$ cat config.mk
export PLATFORM = asap7
export DESIGN_NAME = ahb_lite_master
export DESIGN_NICKNAME = d
export VERILOG_FILES = /design/src/rtl/ahb_lite_master.sv
export SDC_FILE = /design/constraint.sdc
export NUM_CORES = 1
export LEC_CHECK = 0
export BUFFER_PORTS_ARGS = -buffer_cell BUFx2_ASAP7_75t_R
export CAP_MARGIN = 20
export CELL_PAD_IN_SITES_DETAIL_PLACEMENT = 1
export CELL_PAD_IN_SITES_GLOBAL_PLACEMENT = 1
export CORE_MARGIN = 2
export CORE_UTILIZATION = 25
export CORNER = TC
export CTS_CLUSTER_DIAMETER = 8
export CTS_CLUSTER_SIZE = 16
export DETAILED_ROUTE_END_ITERATION = 16
export GPL_TIMING_DRIVEN = 0
export PLACE_DENSITY = 0.63
export SLEW_MARGIN = 20
export SYNTH_ARGS = -nofsm -noshare
export SYNTH_HDL_FRONTEND = slang
export SYNTH_SLANG_ARGS = --single-unit
$ cat constraint.sdc
# times in ps, capacitances in fF
create_clock -name hclk -period 1110 [get_ports hclk]
set_clock_uncertainty 15 [all_clocks]
set_input_delay 222 -clock hclk [delete_from_list [all_inputs] [get_ports hclk]]
set_output_delay 222 -clock hclk [all_outputs]
set_load 5 [all_outputs]
$ cat src/rtl/ahb_lite_master.sv
// AHB-Lite initiator: command/stream requests -> pipelined SINGLE/INCR transfers with BUSY, 1 KB split, ERROR abort.
// States: IDLE wait cmd | ADDR first NONSEQ pending | BURST SEQ/BUSY issuing | LAST final data phase | ERR 2nd ERROR cycle
module ahb_lite_master #(
   parameter int ADDR_W = 32,
   parameter int DATA_W = 32,
   parameter int LEN_W  = 5
) (
   input  logic              hclk,
   input  logic              hrst,
   input  logic              cmd_valid,
   output logic              cmd_ready,
   input  logic              cmd_write,
   input  logic [ADDR_W-1:0] cmd_addr,
   input  logic [2:0]        cmd_size,
   input  logic [LEN_W-1:0]  cmd_len,
   input  logic              wd_valid,
   input  logic [DATA_W-1:0] wd_data,
   output logic              wd_ready,
   output logic              rd_valid,
   output logic              rd_last,
   output logic [DATA_W-1:0] rd_data,
   output logic              done,
   output logic              err,
   output logic              hsel,
   output logic [1:0]        htrans,
   output logic [2:0]        hburst,
   output logic [2:0]        hsize,
   output logic              hwrite,
   output logic [ADDR_W-1:0] haddr,
   output logic [DATA_W-1:0] hwdata,
   input  logic              hready,
   input  logic [1:0]        hresp,
   input  logic [DATA_W-1:0] hrdata
);

   typedef enum logic [2:0] {S_IDLE, S_ADDR, S_BURST, S_LAST, S_ERR} state_t;

   localparam logic [1:0] HT_IDLE = 2'b00;
   localparam logic [1:0] HT_BUSY = 2'b01;
   localparam logic [1:0] HT_NSEQ = 2'b10;
   localparam logic [1:0] HT_SEQ  = 2'b11;

   state_t            state_q, state_d;
   logic [1:0]        htrans_q, htrans_d;
   logic [2:0]        hburst_q, hburst_d;
   logic [2:0]        hsize_q, hsize_d;
   logic              hwrite_q, hwrite_d;
   logic [ADDR_W-1:0] haddr_q, haddr_d;
   logic [DATA_W-1:0] hwdata_q, hwdata_d;
   logic [DATA_W-1:0] wbuf_q, wbuf_d;
   logic [LEN_W-1:0]  beats_q, beats_d;
   logic              dph_q, dph_d;
   logic              hsel_q, hsel_d;
   logic              rd_valid_q, rd_valid_d;
   logic              rd_last_q, rd_last_d;
   logic [DATA_W-1:0] rd_data_q, rd_data_d;
   logic              done_q, done_d;
   logic              err_q, err_d;

   logic              wd_take;
   logic              addr_done, data_done, err_hit;
   logic [LEN_W-1:0]  len_eff;
   logic [2:0]        size_eff;
   logic [ADDR_W-1:0] next_addr;

   always_comb begin
      if (cmd_len == '0)                 len_eff = LEN_W'(1);
      else if (cmd_len > LEN_W'(16))     len_eff = LEN_W'(16);
      else                               len_eff = cmd_len;
      size_eff  = (cmd_size > 3'd2) ? 3'd2 : cmd_size;
      next_addr = haddr_q + (ADDR_W'(1) << hsize_q);
      addr_done = hready & htrans_q[1];
      data_done = hready & dph_q;
      err_hit   = dph_q & ~hready & (hresp == 2'b01);
   end

   always_comb begin
      state_d    = state_q;
      htrans_d   = htrans_q;
      hburst_d   = hburst_q;
      hsize_d    = hsize_q;
      hwrite_d   = hwrite_q;
      haddr_d    = haddr_q;
      hwdata_d   = hwdata_q;
      wbuf_d     = wbuf_q;
      beats_d    = beats_q;
      dph_d      = dph_q;
      rd_valid_d = 1'b0;
      rd_last_d  = 1'b0;
      rd_data_d  = rd_data_q;
      done_d     = 1'b0;
      err_d      = 1'b0;
      wd_take    = 1'b0;

      case (state_q)
         S_IDLE: begin
            if (cmd_valid) begin
               state_d  = S_ADDR;
               hwrite_d = cmd_write;
               haddr_d  = cmd_addr & ~((ADDR_W'(1) << size_eff) - ADDR_W'(1));
               hsize_d  = size_eff;
               hburst_d = (len_eff == LEN_W'(1)) ? 3'b000 : 3'b001;
               beats_d  = len_eff;
               htrans_d = (!cmd_write || wd_valid) ? HT_NSEQ : HT_IDLE;
               wd_take  = cmd_write & wd_valid;
            end
         end
         S_ADDR, S_BURST: begin
            if (err_hit) begin
               state_d  = S_ERR;
               htrans_d = HT_IDLE;
            end else begin
               if (data_done) begin
                  dph_d = 1'b0;
                  if (!hwrite_q) begin
                     rd_valid_d = 1'b1;
                     rd_data_d  = hrdata;
                  end
               end
               if (addr_done) begin
                  dph_d   = 1'b1;
                  beats_d = beats_q - LEN_W'(1);
                  if (hwrite_q) hwdata_d = wbuf_q;
                  if (beats_q == LEN_W'(1)) begin
                     state_d  = S_LAST;
                     htrans_d = HT_IDLE;
                  end else begin
                     state_d = S_BURST;
                     haddr_d = next_addr;
                     if (hwrite_q && !wd_valid) begin
                        htrans_d = HT_BUSY;
                     end else begin
                        htrans_d = (next_addr[9:0] == 10'd0) ? HT_NSEQ : HT_SEQ;
                        wd_take  = hwrite_q;
                     end
                  end
               end else if (htrans_q == HT_IDLE) begin
                  // first write beat waits for its data word before leaving IDLE
                  if (wd_valid) begin
                     htrans_d = HT_NSEQ;
                     wd_take  = 1'b1;
                  end
               end else if (htrans_q == HT_BUSY && hready && wd_valid) begin
                  htrans_d = (haddr_q[9:0] == 10'd0) ? HT_NSEQ : HT_SEQ;
                  wd_take  = 1'b1;
               end
            end
         end
         S_LAST: begin
            if (err_hit) begin
               state_d = S_ERR;
            end else if (data_done) begin
               state_d = S_IDLE;
               dph_d   = 1'b0;
               done_d  = 1'b1;
               if (!hwrite_q) begin
                  rd_valid_d = 1'b1;
                  rd_last_d  = 1'b1;
                  rd_data_d  = hrdata;
               end
            end
         end
         S_ERR: begin
            if (hready) begin
               state_d  = S_IDLE;
               htrans_d = HT_IDLE;
               dph_d    = 1'b0;
               done_d   = 1'b1;
               err_d    = 1'b1;
            end
         end
         default: state_d = S_IDLE;
      endcase

      if (wd_take) wbuf_d = wd_data;
      hsel_d = (htrans_d != HT_IDLE) | dph_d;
   end

   always_ff @(posedge hclk or posedge hrst) begin
      if (hrst) begin
         state_q    <= S_IDLE;
         htrans_q   <= HT_IDLE;
         hburst_q   <= '0;
         hsize_q    <= '0;
         hwrite_q   <= 1'b0;
         haddr_q    <= '0;
         hwdata_q   <= '0;
         wbuf_q     <= '0;
         beats_q    <= '0;
         dph_q      <= 1'b0;
         hsel_q     <= 1'b0;
         rd_valid_q <= 1'b0;
         rd_last_q  <= 1'b0;
         rd_data_q  <= '0;
         done_q     <= 1'b0;
         err_q      <= 1'b0;
      end else begin
         state_q    <= state_d;
         htrans_q   <= htrans_d;
         hburst_q   <= hburst_d;
         hsize_q    <= hsize_d;
         hwrite_q   <= hwrite_d;
         haddr_q    <= haddr_d;
         hwdata_q   <= hwdata_d;
         wbuf_q     <= wbuf_d;
         beats_q    <= beats_d;
         dph_q      <= dph_d;
         hsel_q     <= hsel_d;
         rd_valid_q <= rd_valid_d;
         rd_last_q  <= rd_last_d;
         rd_data_q  <= rd_data_d;
         done_q     <= done_d;
         err_q      <= err_d;
      end
   end

   assign cmd_ready = (state_q == S_IDLE);
   assign wd_ready  = wd_take;
   assign htrans    = htrans_q;
   assign hburst    = hburst_q;
   assign hsize     = hsize_q;
   assign hwrite    = hwrite_q;
   assign haddr     = haddr_q;
   assign hwdata    = hwdata_q;
   assign hsel      = hsel_q;
   assign rd_valid  = rd_valid_q;
   assign rd_last   = rd_last_q;
   assign rd_data   = rd_data_q;
   assign done      = done_q;
   assign err       = err_q;

endmodule

* Word level (Yosys, flattened, before mapping)
Cells that the tools add are included.
** Operators by class
- Add/subtract/negate cells :: 3
- Shift operators :: 2
- Reductions and logical operators :: 21
- Muxes and demuxes :: 59
- Bitwise operators :: 11
- Equal/unequal tests :: 15
- Order comparisons :: 2
** Operators by type and width (count)
- 2-to-1 mux 32 bit :: 4
- one-hot mux 32 bit (2 select lines) :: 1
- << shifter 1 x 3 -> 32 bit, first input constant :: 2
- adder 32 bit :: 1
- bitwise AND 32 bit :: 1
- NOT 32 bit :: 1
- subtractor 32 x 1 -> 32 bit, second input constant :: 1
- 2-to-1 mux 1 bit :: 26
- 2-to-1 mux 5 bit :: 5
- 2-to-1 mux 3 bit :: 7
- zero test 10 bit :: 2
- 2-to-1 mux 2 bit :: 10
- AND reduction 4 bit :: 4
- one-hot mux 3 bit (4 select lines) :: 1
- == test 5 x 1 -> 1 bit, second input constant :: 2
- != test 2 bit, second input constant :: 5
- one-hot mux 5 bit (2 select lines) :: 1
- == test 3 x 2 -> 1 bit, second input constant :: 2
- != test 3 bit, second input constant :: 2
- one-hot mux 2 bit (3 select lines) :: 1
- bitwise AND 1 bit :: 5
- > comparator 5 bit, second input constant :: 1
- zero test 5 bit :: 1
- AND reduction 5 bit :: 1
- other kinds (18) :: 26
** Word-level totals
- Output and inout port bits :: 112
- Input bits :: 112
- Bits in registers :: 151

* Longest topological paths before layout
Gate-level depths: netlist of run 1.
- Depth after elaboration :: 11
- Depth in mapped cells :: 10
- Depth with buffers taken out :: 9

* Worst setup path after synthesis of run 1
OpenSTA, ideal clock, no wires.
- Path kind :: input to output
- Start point :: input hresp[0]
- End point :: output wd_ready
- Stages :: 6
- Arrival time :: 377.6 ps
- Slack :: 495.4 ps
- Cells stage by stage :: INVx1 -> OR4x1 -> AND3x1 -> AO21x1 -> BUFx3 -> BUFx2
** On the way
- Cells in the longest elaborated chain, start to end :: 4
** Ends and longest elaborated chain
- from (decl) :: line 32 : input logic [1:0] hresp,
- == test 2 x 1 -> 1 bit :: line 74 : err_hit = dph_q & ~hready & (hresp == 2'b01);
- bitwise AND 1 bit :: line 74
- 2-to-1 mux 1 bit :: line 109 : if (err_hit) begin
- one-hot mux 1 bit (2 select lines) :: line 95 : case (state_q)
- to (decl) :: line 18 : output logic wd_ready,
Every way passes these cells.

* Worst setup path in the final report of run 1
- Start point :: register state_q[1]
- End point :: output wd_ready
** On the way
- Cells in the longest elaborated chain, start to end :: 3
- Elaborated cells on any way between the ends :: 5
- Those cells by class :: eq/ne (2); mux (1); reduce/logical (2)
** Ends and longest elaborated chain
- from (decl) :: line 43 : state_t state_q, state_d;
- from (signal assigned) :: line 198 : state_q <= state_d;
- == test 3 x 1 -> 1 bit or == test 3 x 2 -> 1 bit (tied branches) :: line 95
- OR reduction 2 bit :: line 95
- one-hot mux 1 bit (2 select lines) (*) :: line 95
Mark *: on every way between the ends. The rest lies on a longest branch, timed or not.

==> results.tsv, run 1 <==
metric	value	unit
Crit path arrival time	455	ps
post-synthesis compound-gate area fraction	25.5	%
cts bufs inserted	17	
max cap viols	0	
Worst Path Max Fanout	10	
top_reg_cell synth	DFFASRHQNx1	
FF-to-FF path depth	10	
Overflow after GRT	0	
Hold WS	49.8	ps
clock root buffer	BUFx4	
cell taking the most area after synthesis	DFFASRHQNx1	
remaining antenna violation count	0	
via count	9107	
Antenna diodes	0	
simple-gate share of the synthesized area	15.1	%
asr flop ratio synth	100	%
element type at the critical path end	primary output	
vias in the first global route	8703	
M3 usage in global routing	12.7	%
synthesized area	113	sq um
xor/xnor share of the synthesized area	0.989	%
Synth cell types	40	
Layout Nets	1314	
synthesized instance count	810	
worst slew pin tran	108	ps
first-pass GRT wire length	5250	um
Max Clk Rate	1.44	GHz
DRC marker count from the first detailed-route iteration	183	
Rows	78	
FF+latch count, synth	148	
Post-DP HPWL	2730	um
Final Setup Violations	0	
final hold vios	0	
Leak	97.4	nW
Peak supply drop	1930	uV
DR vias/cell	6.66	
Residual DRC	0	
CTS tree	built	
sequential-to-total area share from yosys stat	49.4	%
status	finished, final reports clean	
H-tree depth	4	
relative slew slack	66.4	%
unrepaired setup endpoints after global routing	false	
pwr/cell area	7290	nW/um^2
Starting Density	25.4	%
total track usage	6.67	%
clk sink count	148	
Design Area, Final	147	sq um
clock buffer depth	2	
largest cells by area after synthesis	DFFASRHQNx1 (49%), AO21x1 (8.9%), OA21x2 (8.5%), INVx1 (5.1%), NOR2x1 (4.3%)	
Startpoint Class	flip-flop	
Synth Area per Inst	0.140	sq um
top-level I/O count	224	
Initial DRT Pass Iterations	4	
post-cts hold buffer count	0	
die area	640	sq um
post-CTS sizing	0	
busiest grt layer	M2	
share of layout cells above drive strength 1	36.1	%
Setup CP Type	reg2out	
detailed-route wire length per cell	2.60	um
fin crit share	62.4	%
die width	25.3	um
Worst Hold Depth	1	
Final TNS setup	0	ps
min Tclk post-route	692	ps
fin. max-slew vios	0	
commonest non-fill, non-tap cell in the layout	BUFx2	
core footprint	447	sq um
largest net degree at the start of global routing	47	
post-placement cell area	142	sq um
largest family of logic cells by synthesized area	compound AO/OA/AOI/OAI gates	
WL final	3550	um
YS warnings	1	
most frequent cells in the layout	BUFx2 (270), DFFASRHQNx1 (148), TIEHIx1 (148)	
Yosys top cell area share	49.4	%
worst-skew pair later-pin latency	90	ps
post-synthesis adder-cell area fraction	0.296	%
routing usage on M4	3.74	%
Die Ht	25.3	um
Worst Hold Class	reg2reg	
I/O Buffers	220	
Critical Path RT	873	ps
clk slew on worst S/H paths	17	ps
Area growth syn-to-layout	29.6	%
# Post-CTS Setup Buffers	0	
RePlAce Congestion	0.547	
M2 usage	13.5	%
fill count	2615	
==> worst paths after layout <==
kind	startpoint	end	slack, ps
min in group asynchronous	hrst	rd_valid	127
worst max register to register	hsize[0]	haddr[10]	649
worst min-delay path	haddr[15]	haddr[15]	50
worst min register to register	haddr[15]	haddr[15]	50
max in group asynchronous	hrst	haddr[18]	806
worst max-delay path	state_q[1]	wd_ready	418
==> metal layers <==
layer,share of wire [%],wire length [um]
M2,37,1320
M5,6.5,229
M7,0,0
M4,10,363
M3,46,1640
M6,0,0
==> worst max-delay path, stage by stage (launching register included) <==
cell and delay, ps:
DFFASRHQNx1 55, BUFx2 36, XOR2x2 47, AND2x2 33
AND4x1 37, AO32x1 26, AO21x1 20, BUFx3 31
BUFx2 39, BUFx2 36
==> state kept, by name, summed over array words and instances (netlist names) <==
register and flops:
haddr 32, hburst 1, done 1, state_q 3, beats_q 5, dph_q 1, rd_data 32, hwrite 1
wbuf_q 32, err 1, hsize 2, rd_valid 1, hsel 1, hwdata 32, rd_last 1, htrans 2
==> power by group <==
part	leakage [nW]	switching, W	internal [W]	total (W)
clock	7.49	0.0000641	0.0000892	0.000153
combinational	63.8	0.000344	0.000249	0.000593
sequential	26.1	0.0000535	0.000272	0.000325
total	97.4	0.000462	0.000610	0.00107
==> kinds of logic (layout without fill, tap and decap cells) <==
| group | after synthesis | count (layout) |
|---|---|---|
| compound gates | 281 | 281 |
| simple gates | 185 | 185 |
| buf+inv | 185 | 438 |
| flops | 148 | 148 |
| xor+xnor | 7 | 7 |
| fa+ha+maj | 2 | 2 |
| other cells | 2 | 151 |
==> through the flow <==
| step | utilization (%) | setup slack (ps) | cells | total power, W |
|---|---|---|---|---|
| after global routing | 32.9 | 389 | 1368 | 0.00112 |
| final | 32.9 | 418 | 1368 | 0.00107 |
| after CTS | 32.9 | 407 | 1368 | 0.00108 |
| after detailed placement | 31.8 | 418 | 1338 | 0.000928 |
| after global placement | 31.5 | 297 | 1335 | 0.000923 |
| after floorplan | - | 472 | 959 | 0.000785 |
==> synthesized netlist by cell type, drive strengths merged (2+ instances only) <==
cell type and count:
AOI22 2, OAI22 2, OR2 3, AO21 115, XOR2 3, DFFASRHQN 148
AO22 19, INV 132, AO33 2, XNOR2 4, NAND2 52, NOR2 56
BUF 53, OA211 8, AOI21 10, OA21 94, AND3 13, OR5 6
OAI21 9, AND2 12, NAND3 3, AND4 8, OR3 18, NOR3 3
OR4 10, AO32 15
==> layout make-up <==
type	count	area (sq um)	share of cell area, %
flip-flops and latches	148	56.1	38.1
multi-input cells	475	47.5	32.3
repair buffers	223	17.4	11.8
tie cells	151	6.60	4.49
inverters	132	5.82	3.95
clock buffers	24	4.71	3.20
well taps	156	4.55	3.09
plain buffers	53	4.02	2.74
clock inverters	6	0.467	0.317
(Power assumes the default switching activity.)
==> run 2, diff against run 1 <==
--- a/config.mk
+++ b/config.mk
@@ -5,6 +5,7 @@
 export SDC_FILE = /design/constraint.sdc
 export NUM_CORES = 1
 export LEC_CHECK = 0
+export ABC_AREA = 1
 export BUFFER_PORTS_ARGS = -buffer_cell BUFx2_ASAP7_75t_R
 export CAP_MARGIN = 20
 export CELL_PAD_IN_SITES_DETAIL_PLACEMENT = 1
==> constraint.sdc (replaced) <==
# times in ps, capacitances in fF
create_clock -name hclk -period 670 [get_ports hclk]
set_clock_uncertainty 15 [all_clocks]
set_input_delay 134 -clock hclk [delete_from_list [all_inputs] [get_ports hclk]]
set_output_delay 134 -clock hclk [all_outputs]
set_load 5 [all_outputs]
==> results.tsv, run 2 <==
metric	value	unit
fin crit share	86.4	%
Area growth syn-to-layout	30.8	%
worst slew pin tran	100	ps
# Post-CTS Setup Buffers	0	
Max Clk Rate	1.73	GHz
relative slew slack	68.7	%
Yosys top cell area share	48.2	%
reg-to-reg startpoint	hsize[1]	
Crit path arrival time	430	ps
Overflow after GRT	0	
Critical Path RT	521	ps
crit-path max cell delay	65	ps
CTS tree	built	
most common cell in the netlist	AO21x1	
largest net degree at the start of global routing	48	
post-placement cell area	145	sq um
element type at the critical path end	primary output	
unrepaired setup endpoints after global routing	false	
total track usage	6.27	%
max cap viols	0	
H-tree depth	4	
die area	654	sq um
RePlAce Congestion	0.543	
Startpoint Class	flip-flop	
Multi-input gate area	49.8	sq um
via count	8817	
Crit-path slowest cell	DFFASRHQNx1	
FF-to-FF path depth	14	
remaining antenna violation count	0	
Worst Hold Class	reg2reg	
FF+latch count, synth	148	
Placed Cells	1369	
top post-synthesis cells by count	AO21x1 (151), DFFASRHQNx1 (148), INVx1 (137)	
WL final	3390	um
Synth Area per Inst	0.139	sq um
DRC marker count from the first detailed-route iteration	150	
Critical R2R Capture	haddr[25]	
min Tclk post-route	579	ps
top-level I/O count	224	
busiest grt layer	M2	
cell taking the most area after synthesis	DFFASRHQNx1	
clk slew on worst S/H paths	14	ps
fin. max-slew vios	0	
fill count	2659	
post-cts hold buffer count	0	
synthesized instance count	839	
Seq pwr share	28.7	%
Residual DRC	0	
commonest non-fill, non-tap cell in the layout	BUFx2	
top_reg_cell synth	DFFASRHQNx1	
Leak	102	nW
pwr/cell area	12100	nW/um^2
crit-path cells	INVx1 -> AO21x1 -> NOR2x1 -> BUFx2 -> AND2x2 -> AOI22x1 -> OA21x2 -> INVx2 -> BUFx2 -> BUFx2	
Final Setup Violations	0	
largest cells by area after synthesis	DFFASRHQNx1 (48%), AO21x1 (11%), NOR2x1 (9.2%), INVx1 (5.1%), NAND2x1 (3.1%)	
worst-skew pair later-pin latency	82	ps
status	finished, final reports clean	
Clock power frac	17.4	%
Design Area, Final	152	sq um
share of layout cells above drive strength 1	29.7	%
final cell count without fillers	1401	
most frequent cells in the layout	BUFx2 (250), AO21x1 (151), DFFASRHQNx1 (148), TIEHIx1 (148), INVx1 (136)	
internal power	0.00103	W
routing usage on M4	3.39	%
DR vias/cell	6.29	
Setup CP Type	reg2out	
Rows	79	
Worst Path Max Fanout	10	
post-CTS sizing	0	
die width	25.6	um
Synth cell types	47	
combinational fraction of design power	53.9	%
Die Ht	25.6	um
synthesized area	116	sq um
clock buffer depth	2	
hold path start	beats_q[4]	
detailed-route wire length per cell	2.42	um
sequential-to-total area share from yosys stat	48.2	%
I/O Buffers	220	
first-pass GRT wire length	5070	um
core footprint	458	sq um
Post-DP HPWL	2700	um
final hold vios	0	
most frequent CP cell	BUFx2	
Peak supply drop	3900	uV
Hold Path End	beats_q[4]	
Starting Density	25.4	%
vias in the first global route	8505	
M3 usage in global routing	12.1	%
worst reg2reg setup slack	233	ps
FF+latch area	56.1	sq um
cts bufs inserted	17	
clk sink count	148	
YS warnings	1	
M2 usage	13.4	%
Worst Hold Depth	1	
asr flop ratio synth	100	%
Initial DRT Pass Iterations	3	
clock root buffer	BUFx8	
Layout Nets	1343	
Antenna diodes	0	
Net Sw Power	0.000819	W
switching part of the total	44.3	%
run 2: changes by cell type in the layout (fill, tap and decap cells not counted), moves of 12 or more:
cell,delta
AO21x1,+36
BUFx2,-20
OAI21x1,+20
AND3x1,+13
BUFx10,-20
AO32x1,-14
OR3x1,-12
NOR2x1,+66
OA21x2,-73
BUFx16f,+17
run 2: power groups by stage:
stage	Combinational [W]	Clock (W)	Sequential [W]
global route	0.00105	0.000336	0.000540
floorplan	0.000792	0	0.000527
finish	0.000996	0.000321	0.000531
detailed placement	0.00101	0	0.000537
CTS	0.00101	0.000327	0.000533
global placement	0.000999	0	0.000538
run 2: final cells by class:
cell class	instances	share of cell area, %
repair buffers	223	11.4
plain buffers	41	2.44
inverters	148	4.45
multi-input cells	500	32.7
clock inverters	11	1.02
well taps	158	3.03
flip-flops and latches	148	36.8
tie cells	151	4.34
clock buffers	21	3.81
run 2: critical path: cells and delay by family, from the launching register on:
| kind | cells | cell delay, ps |
|---|---|---|
| buffers and inverters | 5 | 152 |
| flip-flops | 1 | 65 |
| AO/OA/AOI/OAI | 3 | 77 |
| AND/OR/NAND/NOR | 2 | 50 |
run 2: routing by layer:
| layer | part of all wire [%] | wire (um) | vias up |
|---|---|---|---|
| M7 | 0 | 0 | - |
| M6 | 0 | 0 | 0 |
| M5 | 4.4 | 148 | 2 |
| M4 | 11 | 384 | 121 |
| M3 | 46 | 1550 | 450 |
| M2 | 39 | 1310 | 4938 |
| M1 | - | - | 3306 |
run 2: kinds of logic after synthesis:
logic type | after synthesis | share of synthesized area (%)
AO/OA/AOI/OAI | 247 | 21.2
XOR/XNOR | 11 | 1.54
adder cells (fa/ha/maj) | 1 | 0.175
buffers and inverters | 189 | 8.98
flip-flops | 148 | 48.2
other | 2 | 0.0751
AND/OR/NAND/NOR | 241 | 19.8
run 2: through the flow:
step | total power, W | hold WS (ps) | setup slack (ps) | setup TNS (ps) | util [%]
2_1_floorplan | 0.00132 | 43.4 | 120 | 0 | -
3_3_place_gp | 0.00154 | 47.4 | -50.8 | -5706 | 31.3
3_5_place_dp | 0.00154 | 47.9 | 114 | 0 | 31.6
4_1_cts | 0.00187 | 47.6 | 82.2 | 0 | 33.2
5_1_grt | 0.00192 | 49.9 | 67.5 | 0 | 33.2
6_report | 0.00185 | 48.5 | 91.0 | 0 | 33.2
run 2: worst max-delay path by stage:
| stage | start | end | slack [ps] | depth (start not counted) |
|---|---|---|---|---|
| after floorplan | hrst | beats_q[0] | 120 | 1 |
| after global placement | hrst | rd_data[3] | -51 | 2 |
| after detailed placement | hready | wd_ready | 114 | 10 |
| after CTS | state_q[1] | wd_ready | 82 | 10 |
| after global routing | state_q[1] | wd_ready | 68 | 10 |
| final | state_q[1] | wd_ready | 91 | 10 |
